$ cat config.mk
export PLATFORM = ihp-sg13g2
export DESIGN_NAME = clk_gate_ctrl
export DESIGN_NICKNAME = d
export VERILOG_FILES = /design/src/rtl/clk_gate_ctrl.sv
export SDC_FILE = /design/constraint.sdc
export NUM_CORES = 1
export LEC_CHECK = 0
export BUFFER_PORTS_ARGS = -buffer_cell sg13g2_buf_2
export CORE_AREA = 18 18 81 84
export DETAILED_ROUTE_END_ITERATION = 6
export DIE_AREA = 0 0 99 102
export HOLD_SLACK_MARGIN = 0.08
export REMOVE_ABC_BUFFERS = 1
export SYNTH_ARGS = -nofsm -noshare
export SYNTH_HDL_FRONTEND = slang
export SYNTH_SLANG_ARGS = --single-unit
$ cat constraint.sdc
create_clock -name CLK -period 1.3 [get_ports CLK]
set_input_delay 0.065 -clock CLK [delete_from_list [all_inputs] [get_ports CLK]]
set_output_delay 0.065 -clock CLK [all_outputs]
set_load 0.005 [all_outputs]
$ cat src/rtl/clk_gate_ctrl.sv
// Registered CLK_EN/CLK_RDY generator for a latch-based clock gate.
// Optional activity counter enabled by macro CG_ACT_CNT_EN.
module clk_gate_ctrl #(
  parameter int unsigned WAKE_CYCLES = 2,
  parameter int unsigned IDLE_CYCLES = 4,
  parameter int unsigned CNT_WIDTH   = 4
) (
  input  logic        CLK,
  input  logic        RST,
  input  logic        GATE_REQ,
  input  logic        BUSY,
`ifdef CG_ACT_CNT_EN
  input  logic        CNT_CLR,
  output logic [15:0] ACT_CNT,
`endif
  output logic        CLK_EN,
  output logic        CLK_RDY
);

  typedef enum logic [1:0] {
    OFF,
    WAKE,
    ON,
    HOLD
  } state_e;

  localparam logic [CNT_WIDTH-1:0] WakeLd = CNT_WIDTH'(WAKE_CYCLES - 1);
  localparam logic [CNT_WIDTH-1:0] IdleLd = CNT_WIDTH'(IDLE_CYCLES - 1);

  state_e               state_q;
  logic [CNT_WIDTH-1:0] cnt_q;
  logic                 en_q;
  logic                 rdy_q;
  logic                 act;
  logic                 cnt_zero;

  assign act      = GATE_REQ | BUSY;
  assign cnt_zero = (cnt_q == '0);

  // Outputs are written alongside the state so they are pure flop outputs.
  always_ff @(posedge CLK) begin
    if (!RST) begin
      state_q <= OFF;
      cnt_q   <= '0;
      en_q    <= 1'b0;
      rdy_q   <= 1'b0;
    end else begin
      unique case (state_q)
        OFF: begin
          if (GATE_REQ) begin
            state_q <= WAKE;
            cnt_q   <= WakeLd;
            en_q    <= 1'b1;
            rdy_q   <= 1'b0;
          end
        end
        WAKE: begin
          if (cnt_zero) begin
            rdy_q <= 1'b1;
            if (act) begin
              state_q <= ON;
            end else begin
              state_q <= HOLD;
              cnt_q   <= IdleLd;
            end
          end else begin
            cnt_q <= cnt_q - 1'b1;
          end
        end
        ON: begin
          if (!act) begin
            state_q <= HOLD;
            cnt_q   <= IdleLd;
          end
        end
        HOLD: begin
          if (act) begin
            state_q <= ON;
          end else if (cnt_zero) begin
            state_q <= OFF;
            en_q    <= 1'b0;
            rdy_q   <= 1'b0;
          end else begin
            cnt_q <= cnt_q - 1'b1;
          end
        end
      endcase
    end
  end

  assign CLK_EN  = en_q;
  assign CLK_RDY = rdy_q;

`ifdef CG_ACT_CNT_EN
  logic [15:0] act_cnt_q;

  always_ff @(posedge CLK) begin
    if (!RST) begin
      act_cnt_q <= '0;
    end else if (CNT_CLR) begin
      act_cnt_q <= '0;
    end else if (en_q && (act_cnt_q != 16'hFFFF)) begin
      act_cnt_q <= act_cnt_q + 16'd1;
    end
  end

  assign ACT_CNT = act_cnt_q;
`endif

endmodule
==> results of run 1 <==
==> cell usage in the layout, fill, tap and decap left out <==
master	n
sg13g2_a21oi_1	4
sg13g2_a221oi_1	3
sg13g2_a22oi_1	3
sg13g2_and2_1	3
sg13g2_and3_1	2
sg13g2_buf_1	2
sg13g2_buf_2	8
sg13g2_dfrbpq_1	8
sg13g2_inv_1	8
sg13g2_nand2_1	4
sg13g2_nand2b_1	2
sg13g2_nand3_1	2
sg13g2_nand3b_1	1
sg13g2_nand4_1	1
sg13g2_nor2_1	2
sg13g2_nor3_1	4
sg13g2_nor4_1	1
sg13g2_nor4_2	1
sg13g2_o21ai_1	6
sg13g2_or2_1	2
sg13g2_or2_2	1
sg13g2_tiehi	8
==> registers in the layout (all words and copies together) (netlist names) <==
| signal | count |
|---|---|
| CLK_EN | 1 |
| cnt_q | 4 |
| CLK_RDY | 1 |
| state_q | 2 |
==> cell families after synthesis <==
kind of cell / count (synthesis) / share of synthesized area
DFF: 8 / 0.446
AOI/OAI and AO/OA: 16 / 0.190
other: 1 / 0.00827
buffers and inverters: 9 / 0.0661
and+or+nand+nor: 26 / 0.289
==> power breakdown <==
part	internal (mW)	switching, mW
Clock	0.0457	0.0545
Combinational	0.0571	0.0695
Sequential	0.370	0.0150
Total	0.473	0.139
==> worst max-delay path by stage <==
stage | start | endpoint | slack [ns]
after floorplan | cnt_q[0]$_SDFFE_PN0P_ | cnt_q[0]$_SDFFE_PN0P_ | 0.41
after global placement | cnt_q[0]$_SDFFE_PN0P_ | cnt_q[0]$_SDFFE_PN0P_ | 0.35
after detailed placement | cnt_q[0]$_SDFFE_PN0P_ | cnt_q[0]$_SDFFE_PN0P_ | 0.32
after CTS | cnt_q[0]$_SDFFE_PN0P_ | cnt_q[0]$_SDFFE_PN0P_ | 0.30
after global routing | cnt_q[0]$_SDFFE_PN0P_ | cnt_q[0]$_SDFFE_PN0P_ | 0.23
final | cnt_q[0]$_SDFFE_PN0P_ | cnt_q[0]$_SDFFE_PN0P_ | 0.31
==> per-layer routing <==
layer	up-vias	routed length (um)	global-route usage
Metal2	187	741	0.0564
Metal4	0	108	0.00141
Metal3	21	598	0.0375
Metal1	247	-	-
Metal5	-	0	0
==> per-stage QoR <==
stage | setup WS (ns) | instance area [sq um] | util | hold slack [ns] | instances
6_report | 0.306 | 1000 | 0.250 | 0.0991 | 76
2_1_floorplan | 0.409 | 914 | - | 0.151 | 66
3_5_place_dp | 0.319 | 974 | 0.243 | 0.269 | 73
3_3_place_gp | 0.351 | 974 | 0.243 | 0.271 | 73
4_1_cts | 0.300 | 1000 | 0.250 | 0.0944 | 76
5_1_grt | 0.226 | 1000 | 0.250 | 0.0905 | 76
==> critical path, cell delays in order, from the launching register on <==
cell and delay (ns):
sg13g2_dfrbpq_1 0.22, sg13g2_nor4_2 0.27, sg13g2_a221oi_1 0.18, sg13g2_or2_1 0.14, sg13g2_and3_1 0.08
==> layout make-up <==
cell class                 count  share of cell area
clock buffer                   3              0.0272
sequential                     8               0.391
timing repair buffer           7              0.0598
inverter                       8              0.0435
tie                            8              0.0580
multi-input combinational     42               0.420
==> Flow_metrics.wiki, run 1 <==
{| class="wikitable"
! Metric !! Value
|-
| Standard-cell row count || 17
|-
| First-pass GRT wire length || 2.36 mm
|-
| Detailed-route vias per instance || 5.99
|-
| Clock sink total || 8
|-
| Max-slew violation count || 0
|-
| Final total power || 0.612 mW
|-
| Arrival time at the worst endpoint || 1.05 ns
|-
| Maximum number of pins on one net before global-route repair || 9
|-
| Post-detail-place hpwl || 1.17 mm
|-
| Reg-to-reg slack, setup || 0.31 ns
|-
| Top cell type's share of synthesized area || 0.446
|-
| TritonCTS buffer count || 3
|-
| Cell area after synthesis || 878 sq um
|-
| Worst flop-to-flop path endpoint || cnt_q[0]$_SDFFE_PN0P_
|-
| Total GRT Usage || 0.0234
|-
| Root Buffer || sg13g2_buf_2
|-
| Number of max-fanout violations in the final report || 0
|-
| Main synth FF type || sg13g2_dfrbpq_1
|-
| Count of boundary I/O pins || 6
|-
| Placeable Area || 4010 sq um
|-
| Fraction of layout instances using a drive strength above 1 || 0.132
|-
| Critical path required time || 1.35 ns
|-
| Clock transition at path regs || 0.05 ns
|-
| Worst hold path startpoint || RST
|-
| Path type of the worst min-delay path || in -> reg
|-
| Gate count of the mapped netlist || 60
|-
| Final routed wirelength across all metal layers || 1.45 mm
|-
| 1st-iter DRT viols || 37
|-
| Synth area leaders || sg13g2_dfrbpq_1 45%, sg13g2_o21ai_1 6.2%, sg13g2_a221oi_1 5.0%
|-
| Number of warnings issued by yosys || 1
|-
| Weighted congestion at the end of routability-driven global placement || 0.436
|-
| Sum of negative setup slack || 0 ns
|-
| CTS tree || done
|-
| Inserted Diodes || 0
|-
| Leakage || 188 nW
|-
| Vias || 455
|-
| Final clock skew || 0.00457 ns
|-
| Latest clock arrival within the worst-skew pair || 0.16 ns
|-
| Final routed wire length divided by cell count || 19.0 um
|-
| Antenna Violating Nets Remaining || 0
|-
| First-pass iteration count of the detailed router || 4
|-
| Source of the worst register-to-register timing path || cnt_q[0]$_SDFFE_PN0P_
|-
| Number of antenna violations at the first check in global routing || 0
|-
| Depth of the most critical reg-to-reg path || 4
|-
| Setup violation total in the final timing report || 0
|-
| Die height || 102 um
|-
| Crit end category || flop
|-
| Maximum operating frequency || 1.01 GHz
|-
| Critical Path Source Type || flop
|-
| VDD IR-drop max || 1.69 mV
|-
| Status || finished, final reports clean
|-
| Number of fill cells in the layout || 295
|-
| Proportion of synthesized chip area in sequential cells || 0.446
|-
| Total power per unit cell area || 611 nW/um^2
|-
| Area of the multi-input gates || 421 sq um
|-
| Via count of the first global-routing pass || 429
|-
| Inserted tap cell count || 0
|-
| Post-layout net count || 82
|-
| Slew at the pin closest to its max-slew limit || 0.253 ns
|-
| Yosys reg bits || 8
|-
| Number of buffers inserted to repair setup after CTS || 0
|-
| Post-route fraction of the period consumed by the critical path || 0.764
|-
| Number of hold buffers added after CTS || 0
|-
| Reported max-cap violation count || 0
|-
| Most used standard cells in the synthesized netlist || 8 x sg13g2_dfrbpq_1, 8 x sg13g2_inv_1, 6 x sg13g2_o21ai_1
|-
| I/O Buffers || 5
|-
| Longest Clk Path Bufs || 2
|-
| Effective utilization at floorplan || 0.219
|-
| Growth of design area from synthesis to finish || 14.0%
|-
| Total count of hold-check failures in the final report || 0
|-
| Maximum fanout along the worst path || 6
|-
| Worst rel slew slack || 0.899
|-
| Die boundary width || 99 um
|-
| Final critical path time including I/O delays and setup || 0.994 ns
|-
| Die area || 10100 sq um
|-
| Post-cts resize count || 0
|-
| Final global-route overflow total || 0
|-
| Count of unique library cells instantiated by Yosys || 21
|-
| Number of H-tree levels || 1
|-
| FF/Latch Area || 392 sq um
|-
| Hold-critical path endpoint || cnt_q[0]$_SDFFE_PN0P_
|-
| RSZ-0062 raised after global routing || false
|-
| Avg Synthesized Cell Area || 14.6 sq um
|-
| Top cell type by total area after synthesis || sg13g2_dfrbpq_1
|-
| Min-Delay Path Depth || 2
|-
| Drt drc || 0
|-
| Setup Crit Path Kind || reg -> reg
|}
(Power assumes the default switching activity.)
==> run 2: changes to the inputs <==
==> constraint.sdc (replaced) <==
create_clock -name CLK -period 0.9 [get_ports CLK]
set_input_delay 0.045 -clock CLK [delete_from_list [all_inputs] [get_ports CLK]]
set_output_delay 0.045 -clock CLK [all_outputs]
set_load 0.005 [all_outputs]
==> Flow_metrics.wiki, run 2 (synthesis gave the netlist of run 1 again) <==
{| class="wikitable"
! Metric !! Value
|-
| Die area || 10100 sq um (unchanged)
|-
| Number of max-fanout violations in the final report || 0 (unchanged)
|-
| Effective utilization at floorplan || 0.219 (unchanged)
|-
| Fraction of layout instances using a drive strength above 1 || 0.256 (+0.124)
|-
| Clock transition at path regs || 0.05 ns (about the same)
|-
| FF/Latch Area || 403 sq um (+2.8%)
|-
| Drt drc || 0 (unchanged)
|-
| Source of the worst register-to-register timing path || state_q[1]$_SDFFE_PN0P_
|-
| Final routed wire length divided by cell count || 18.5 um (-2.8%)
|-
| Area of the multi-input gates || 432 sq um (+2.6%)
|-
| Inserted tap cell count || 0 (unchanged)
|-
| Total count of hold-check failures in the final report || 0 (unchanged)
|-
| Setup Crit Path Kind || reg -> reg
|-
| Die boundary width || 99 um (unchanged)
|-
| Maximum operating frequency || 1.15 GHz (+14%)
|-
| CTS tree || done
|-
| Min-Delay Path Depth || 2 (unchanged)
|-
| Worst hold path startpoint || RST
|-
| Longest Clk Path Bufs || 2 (unchanged)
|-
| Worst rel slew slack || 0.910 (+0.0107)
|-
| Final critical path time including I/O delays and setup || 0.868 ns (-0.126 ns)
|-
| I/O Buffers || 5 (unchanged)
|-
| Die height || 102 um (unchanged)
|-
| Final clock skew || 0.00224 ns (-0.00232 ns)
|-
| Slew at the pin closest to its max-slew limit || 0.226 ns (-0.0268 ns)
|-
| Latest clock arrival within the worst-skew pair || 0.15 ns (about the same)
|-
| First-pass iteration count of the detailed router || 4 (unchanged)
|-
| 1st-iter DRT viols || 29 (-22%)
|-
| Arrival time at the worst endpoint || 0.91 ns (-0.14 ns)
|-
| Highest-count cells in the layout ignoring fill and taps || 10 x sg13g2_buf_2, 8 x sg13g2_tiehi, 8 x sg13g2_inv_1, 8 x sg13g2_buf_1
|-
| Antenna Violating Nets Remaining || 0 (unchanged)
|-
| Depth of the most critical reg-to-reg path || 4 (unchanged)
|-
| Final standard cell utilization of the core || 0.280 (+0.0303)
|-
| Growth of design area from synthesis to finish || 27.9%
|-
| Maximum number of pins on one net before global-route repair || 7 (-2)
|-
| Reported max-cap violation count || 0 (unchanged)
|-
| Number of H-tree levels || 1 (unchanged)
|-
| Clock sink total || 8 (unchanged)
|-
| Via count of the first global-routing pass || 483 (+13%)
|-
| Status || finished, final reports clean
|-
| Inserted Diodes || 0 (unchanged)
|-
| Detailed-route vias per instance || 5.66 (-5.4%)
|-
| Leading cell type in the layout, fill and taps excluded || sg13g2_buf_2
|-
| TritonCTS buffer count || 3 (unchanged)
|-
| Leakage || 183 nW (-2.6%)
|-
| Most flop-heavy register || cnt_q
|-
| Reg-to-reg slack, setup || 0.03 ns (-0.27 ns)
|-
| Placeable Area || 4010 sq um (unchanged)
|-
| Number of fill cells in the layout || 284 (-3.7%)
|-
| Hold Slack || 0.0924 ns (-0.00675 ns)
|-
| First-pass GRT wire length || 2.61 mm (+11%)
|-
| Number of hold buffers added after CTS || 0 (unchanged)
|-
| Largest regs || cnt_q (4), state_q (2)
|-
| Crit end category || flop
|-
| Total power per unit cell area || 845 nW/um^2 (+38%)
|-
| Weighted congestion at the end of routability-driven global placement || 0.436 (unchanged)
|-
| RSZ-0062 raised after global routing || true
|-
| Vias || 487 (+7.0%)
|-
| Path type of the worst min-delay path || in -> reg
|-
| Count of boundary I/O pins || 6 (unchanged)
|-
| Critical Path Source Type || flop
|-
| Max-slew violation count || 0 (unchanged)
|-
| Final global-route overflow total || 0 (unchanged)
|-
| Standard-cell row count || 17 (unchanged)
|-
| Total GRT Usage || 0.0237 (+0.000313)
|-
| Maximum fanout along the worst path || 4 (-2)
|-
| Post-route fraction of the period consumed by the critical path || 0.964 (+0.200)
|-
| Post-detail-place hpwl || 1.26 mm (+8.2%)
|-
| Max FFs per register || 4 (unchanged)
|-
| Final routed wirelength across all metal layers || 1.59 mm (+10%)
|-
| Critical path required time || 0.94 ns (-0.41 ns)
|-
| VDD IR-drop max || 3.35 mV (+98%)
|-
| Setup violation total in the final timing report || 0 (unchanged)
|-
| Sum of negative setup slack || 0 ns (unchanged)
|-
| Post-layout net count || 92 (+12%)
|-
| Worst flop-to-flop path endpoint || cnt_q[0]$_SDFFE_PN0P_
|-
| Hold-critical path endpoint || state_q[0]$_SDFFE_PN0P_
|-
| Number of antenna violations at the first check in global routing || 0 (unchanged)
|-
| Final total power || 0.950 mW (+55%)
|-
| Root Buffer || sg13g2_buf_2
|}
[run 2: changes by cell type in the layout (fill, tap and decap cells not counted)]
cell	before	now
sg13g2_buf_1	2	8
sg13g2_dfrbpq_1	8	2
sg13g2_dfrbpq_2	0	6
sg13g2_buf_2	8	10
sg13g2_buf_4	0	1
sg13g2_buf_8	0	1
sg13g2_nand2_1	4	3
sg13g2_nand2_2	0	1
sg13g2_nor3_1	4	3
sg13g2_nor3_2	0	1
[run 2: where the power goes]
part | internal, mW | switching (mW) | total (mW)
Sequential | 0.542 | 0.0244 | 0.566
Combinational | 0.125 | 0.119 | 0.243
Clock | 0.0658 | 0.0737 | 0.140
Total | 0.733 | 0.217 | 0.950
[run 2: critical path, cell delays in order (launching register included)]
cell	delay [ns]
sg13g2_dfrbpq_2	0.20
sg13g2_and2_1	0.08
sg13g2_a221oi_1	0.22
sg13g2_or2_1	0.14
sg13g2_and3_1	0.11
[run 2: worst max path at each step]
| stage | slack [ns] | endpoint | cells past startpoint | from |
|---|---|---|---|---|
| after floorplan | 0.009 | cnt_q[0]$_SDFFE_PN0P_ | 4 | cnt_q[0]$_SDFFE_PN0P_ |
| after global placement | 0.03 | cnt_q[0]$_SDFFE_PN0P_ | 4 | state_q[0]$_SDFFE_PN0P_ |
| after detailed placement | -0.003 | CLK_EN$_SDFFE_PN0P_ | 5 | cnt_q[0]$_SDFFE_PN0P_ |
| after CTS | 0.0008 | cnt_q[0]$_SDFFE_PN0P_ | 4 | state_q[0]$_SDFFE_PN0P_ |
| after global routing | -0.02 | CLK_RDY$_SDFFE_PN0P_ | 5 | cnt_q[2]$_SDFFE_PN0P_ |
| final | 0.03 | cnt_q[0]$_SDFFE_PN0P_ | 4 | state_q[1]$_SDFFE_PN0P_ |
[run 2: area by class of cell]
type	instances	area share
multi-input cells	42	0.384
flip-flops and latches	8	0.359
tie cells	8	0.0517
inverters	8	0.0388
clock buffers	3	0.0242
repair buffers	17	0.142
[run 2: timing repair]
| item | CTS | global route |
|---|---|---|
| setup endpoints to repair | 2 | 6 |
| hold endpoints to repair | 0 | 0 |
| setup buffers | 0 | 3 |
| gates cloned | 0 | 0 |
| pin swaps | 0 | 14 |
| resized for setup | 1 | 10 |
[run 2: through the flow]
| step | worst slack, ns | instances | instance area [sq um] |
|---|---|---|---|
| floorplan | 0.00878 | 66 | 914 |
| global placement | 0.0317 | 80 | 1030 |
| detailed placement | -0.00318 | 80 | 1030 |
| CTS | 0.000782 | 83 | 1060 |
| global route | -0.0216 | 86 | 1120 |
| finish | 0.0320 | 86 | 1120 |
[run 2: routing by layer]
layer | routed length [um] | track usage
Metal2 | 888 | 0.0639
Metal3 | 647 | 0.0338
Metal4 | 38 | 0
Metal5 | 18 | 0
==> run 3: changes to the inputs <==
--- a/config.mk
+++ b/config.mk
@@ -6,9 +6,9 @@
 export NUM_CORES = 1
 export LEC_CHECK = 0
 export BUFFER_PORTS_ARGS = -buffer_cell sg13g2_buf_2
-export CORE_AREA = 18 18 81 84
+export CORE_AREA = 22 22 85 88
 export DETAILED_ROUTE_END_ITERATION = 6
-export DIE_AREA = 0 0 99 102
+export DIE_AREA = 0 0 107 110
 export HOLD_SLACK_MARGIN = 0.08
 export REMOVE_ABC_BUFFERS = 1
 export SYNTH_ARGS = -nofsm -noshare
==> Flow_metrics.wiki, run 3 (synthesis gave the netlist of run 1 again) <==
{| class="wikitable"
! Metric !! Value
|-
| Standard-cell row count || 17 (unchanged)
|-
| First-pass GRT wire length || 2.53 mm (-3.3%)
|-
| Via count of the first global-routing pass || 477 (-1.2%)
|-
| VDD IR-drop max || 3.92 mV (+17%)
|-
| Max FFs per register || 4 (unchanged)
|-
| Final clock skew || 0.00548 ns (+0.00324 ns)
|-
| Reported max-cap violation count || 0 (unchanged)
|-
| Path type of the worst min-delay path || in -> reg
|-
| Final critical path time including I/O delays and setup || 0.866 ns (-0.00233 ns)
|-
| Antenna Violating Nets Remaining || 0 (unchanged)
|-
| Leakage || 187 nW (+2.4%)
|-
| Maximum operating frequency || 1.16 GHz (+0.27%)
|-
| Post-route fraction of the period consumed by the critical path || 0.962 (-0.00258)
|-
| Inserted Diodes || 0 (unchanged)
|-
| TritonCTS buffer count || 3 (unchanged)
|-
| Worst flop-to-flop path endpoint || CLK_RDY$_SDFFE_PN0P_
|-
| Reg-to-reg slack, setup || 0.03 ns (about the same)
|-
| I/O Buffers || 5 (unchanged)
|-
| Critical path required time || 0.93 ns (about the same)
|-
| First-pass iteration count of the detailed router || 4 (unchanged)
|-
| Relative contribution of sequential cells to total power || 0.611 (+0.014)
|-
| Depth of the most critical reg-to-reg path || 5 (+1)
|-
| Inserted tap cell count || 0 (unchanged)
|-
| Hold Slack || 0.202 ns (+0.110 ns)
|-
| Source of the worst register-to-register timing path || cnt_q[0]$_SDFFE_PN0P_
|-
| Clock transition at path regs || 0.05 ns (about the same)
|-
| Setup violation total in the final timing report || 0 (unchanged)
|-
| Total power per unit cell area || 852 nW/um^2 (+0.78%)
|-
| Number of max-fanout violations in the final report || 0 (unchanged)
|-
| Clock sink total || 8 (unchanged)
|-
| Highest-count cells in the layout ignoring fill and taps || 11 x sg13g2_buf_2, 8 x sg13g2_tiehi, 8 x sg13g2_inv_1, 6 x sg13g2_o21ai_1, 6 x sg13g2_buf_1
|-
| Die boundary width || 107 um (+8.1%)
|-
| Most flop-heavy register || cnt_q
|-
| Detailed-route vias per instance || 5.62 (-0.77%)
|-
| Die area || 11800 sq um (+17%)
|-
| Maximum fanout along the worst path || 5 (+1)
|-
| Slew at the pin closest to its max-slew limit || 0.178 ns (-0.0476 ns)
|-
| Post-layout net count || 90 (-2.2%)
|-
| Sw Ratio || 0.230 (+0.00180)
|-
| Longest Clk Path Bufs || 2 (unchanged)
|-
| Total GRT Usage || 0.0207 (-0.00301)
|-
| Detailed-routed wire length on Metal4 || 39 um (+2.6%)
|-
| Total length of routed Metal3 wires || 630 um (-2.6%)
|-
| CTS tree || done
|-
| Clock network fraction of design power || 0.158 (+0.011)
|-
| Setup Crit Path Kind || reg -> reg
|-
| Crit end category || flop
|-
| Total count of hold-check failures in the final report || 0 (unchanged)
|-
| Worst slack at placement || 0.0118 ns (+0.0149 ns)
|-
| Growth of design area from synthesis to finish || 22.9%
|-
| Post-detail-place hpwl || 1.26 mm (about the same)
|-
| Arrival time at the worst endpoint || 0.89 ns (-0.02 ns)
|-
| Worst setup path start || cnt_q[0]$_SDFFE_PN0P_
|-
| Slack of the critical path || 0.0343 ns (+0.00233 ns)
|-
| 1st-iter DRT viols || 40 (+38%)
|-
| RSZ-0062 raised after global routing || true
|-
| Root Buffer || sg13g2_buf_2
|-
| Length of routed wiring on Metal2 || 888 um (unchanged)
|-
| End of the critical path || CLK_RDY$_SDFFE_PN0P_
|-
| Worst rel slew slack || 0.929 (+0.0190)
|-
| Maximum number of pins on one net before global-route repair || 7 (unchanged)
|-
| Number of fill cells in the layout || 289 (+1.8%)
|-
| Fraction of power consumed by combinational cells || 0.232 (-0.024)
|-
| Fraction of layout instances using a drive strength above 1 || 0.190 (-0.0653)
|-
| Drt drc || 0 (unchanged)
|-
| Final routed wirelength across all metal layers || 1.56 mm (-2.1%)
|-
| Weighted congestion at the end of routability-driven global placement || 0.463 (+6.4%)
|-
| Vias || 472 (-3.1%)
|-
| Sum of negative setup slack || 0 ns (unchanged)
|-
| Leading cell type in the layout, fill and taps excluded || sg13g2_buf_2
|-
| Largest regs || cnt_q (4), state_q (2)
|-
| Latest clock arrival within the worst-skew pair || 0.16 ns (about the same)
|-
| Critical Path Source Type || flop
|-
| Effective utilization at floorplan || 0.217 (-0.00167)
|-
| Final global-route overflow total || 0 (unchanged)
|-
| Sw Pwr || 0.212 mW (-2.4%)
|-
| Internal power contribution || 0.708 mW (-3.4%)
|-
| Number of H-tree levels || 1 (unchanged)
|-
| Die height || 110 um (+7.8%)
|-
| Status || finished, final reports clean
|-
| Count of boundary I/O pins || 6 (unchanged)
|-
| Final routed wire length divided by cell count || 18.5 um (+0.19%)
|-
| Max-slew violation count || 0 (unchanged)
|-
| Placeable Area || 4040 sq um (+0.77%)
|-
| Number of antenna violations at the first check in global routing || 0 (unchanged)
|}
run 3: per-stage QoR:
step	total power, mW	utilization	area [sq um]	std cells
floorplan	0.692	-	914	66
global placement	0.764	0.254	1030	80
detailed placement	0.765	0.254	1030	80
CTS	0.917	0.265	1070	84
global route	0.967	0.267	1080	84
finish	0.920	0.267	1080	84
run 3: cell type report:
cell class	count	area (sq um)	area share
multi-input cells	42	421	0.390
repair buffers	15	132	0.123
tie cells	8	58.1	0.0538
inverters	8	43.5	0.0403
clock buffers	3	27.2	0.0252
flip-flops and latches	8	397	0.368
run 3: per-layer routing:
metal   track usage  vias up  part of all wire
Metal5            0        -                 0
Metal4            0        0             0.025
Metal3       0.0318       13              0.40
Metal2       0.0531      200              0.57
Metal1            -      259                 -
run 3: critical path: stages (launching register included):
cell and delay [ns]:
sg13g2_dfrbpq_2 0.20, sg13g2_nor4_2 0.15, sg13g2_buf_2 0.13, sg13g2_nand2_1 0.08, sg13g2_o21ai_1 0.09, sg13g2_a221oi_1 0.08
run 3: worst min-delay path by stage:
stage	start	cells after the start	endpoint	slack, ns
finish	GATE_REQ	4	CLK_EN$_SDFFE_PN0P_	0.20
global placement	RST	3	CLK_RDY$_SDFFE_PN0P_	0.24
floorplan	RST	2	CLK_RDY$_SDFFE_PN0P_	0.13
CTS	GATE_REQ	4	CLK_EN$_SDFFE_PN0P_	0.19
global route	GATE_REQ	4	CLK_EN$_SDFFE_PN0P_	0.21
detailed placement	RST	2	state_q[0]$_SDFFE_PN0P_	0.25
run 3: power by group through the flow:
stage	Sequential [mW]	Clock (mW)	Combinational [mW]
final	0.562	0.145	0.213
after CTS	0.557	0.153	0.207
after global placement	0.564	0	0.200
after global routing	0.566	0.166	0.236
after floorplan	0.570	0	0.123
after detailed placement	0.564	0	0.201
run 3: what timing repair did:
action,CTS,global route
setup endpoints to repair,1,7
setup buffers,0,0
endpoints found under the hold margin,2,0
resized for setup,1,5
pin swaps,0,5
hold buffers,1,0
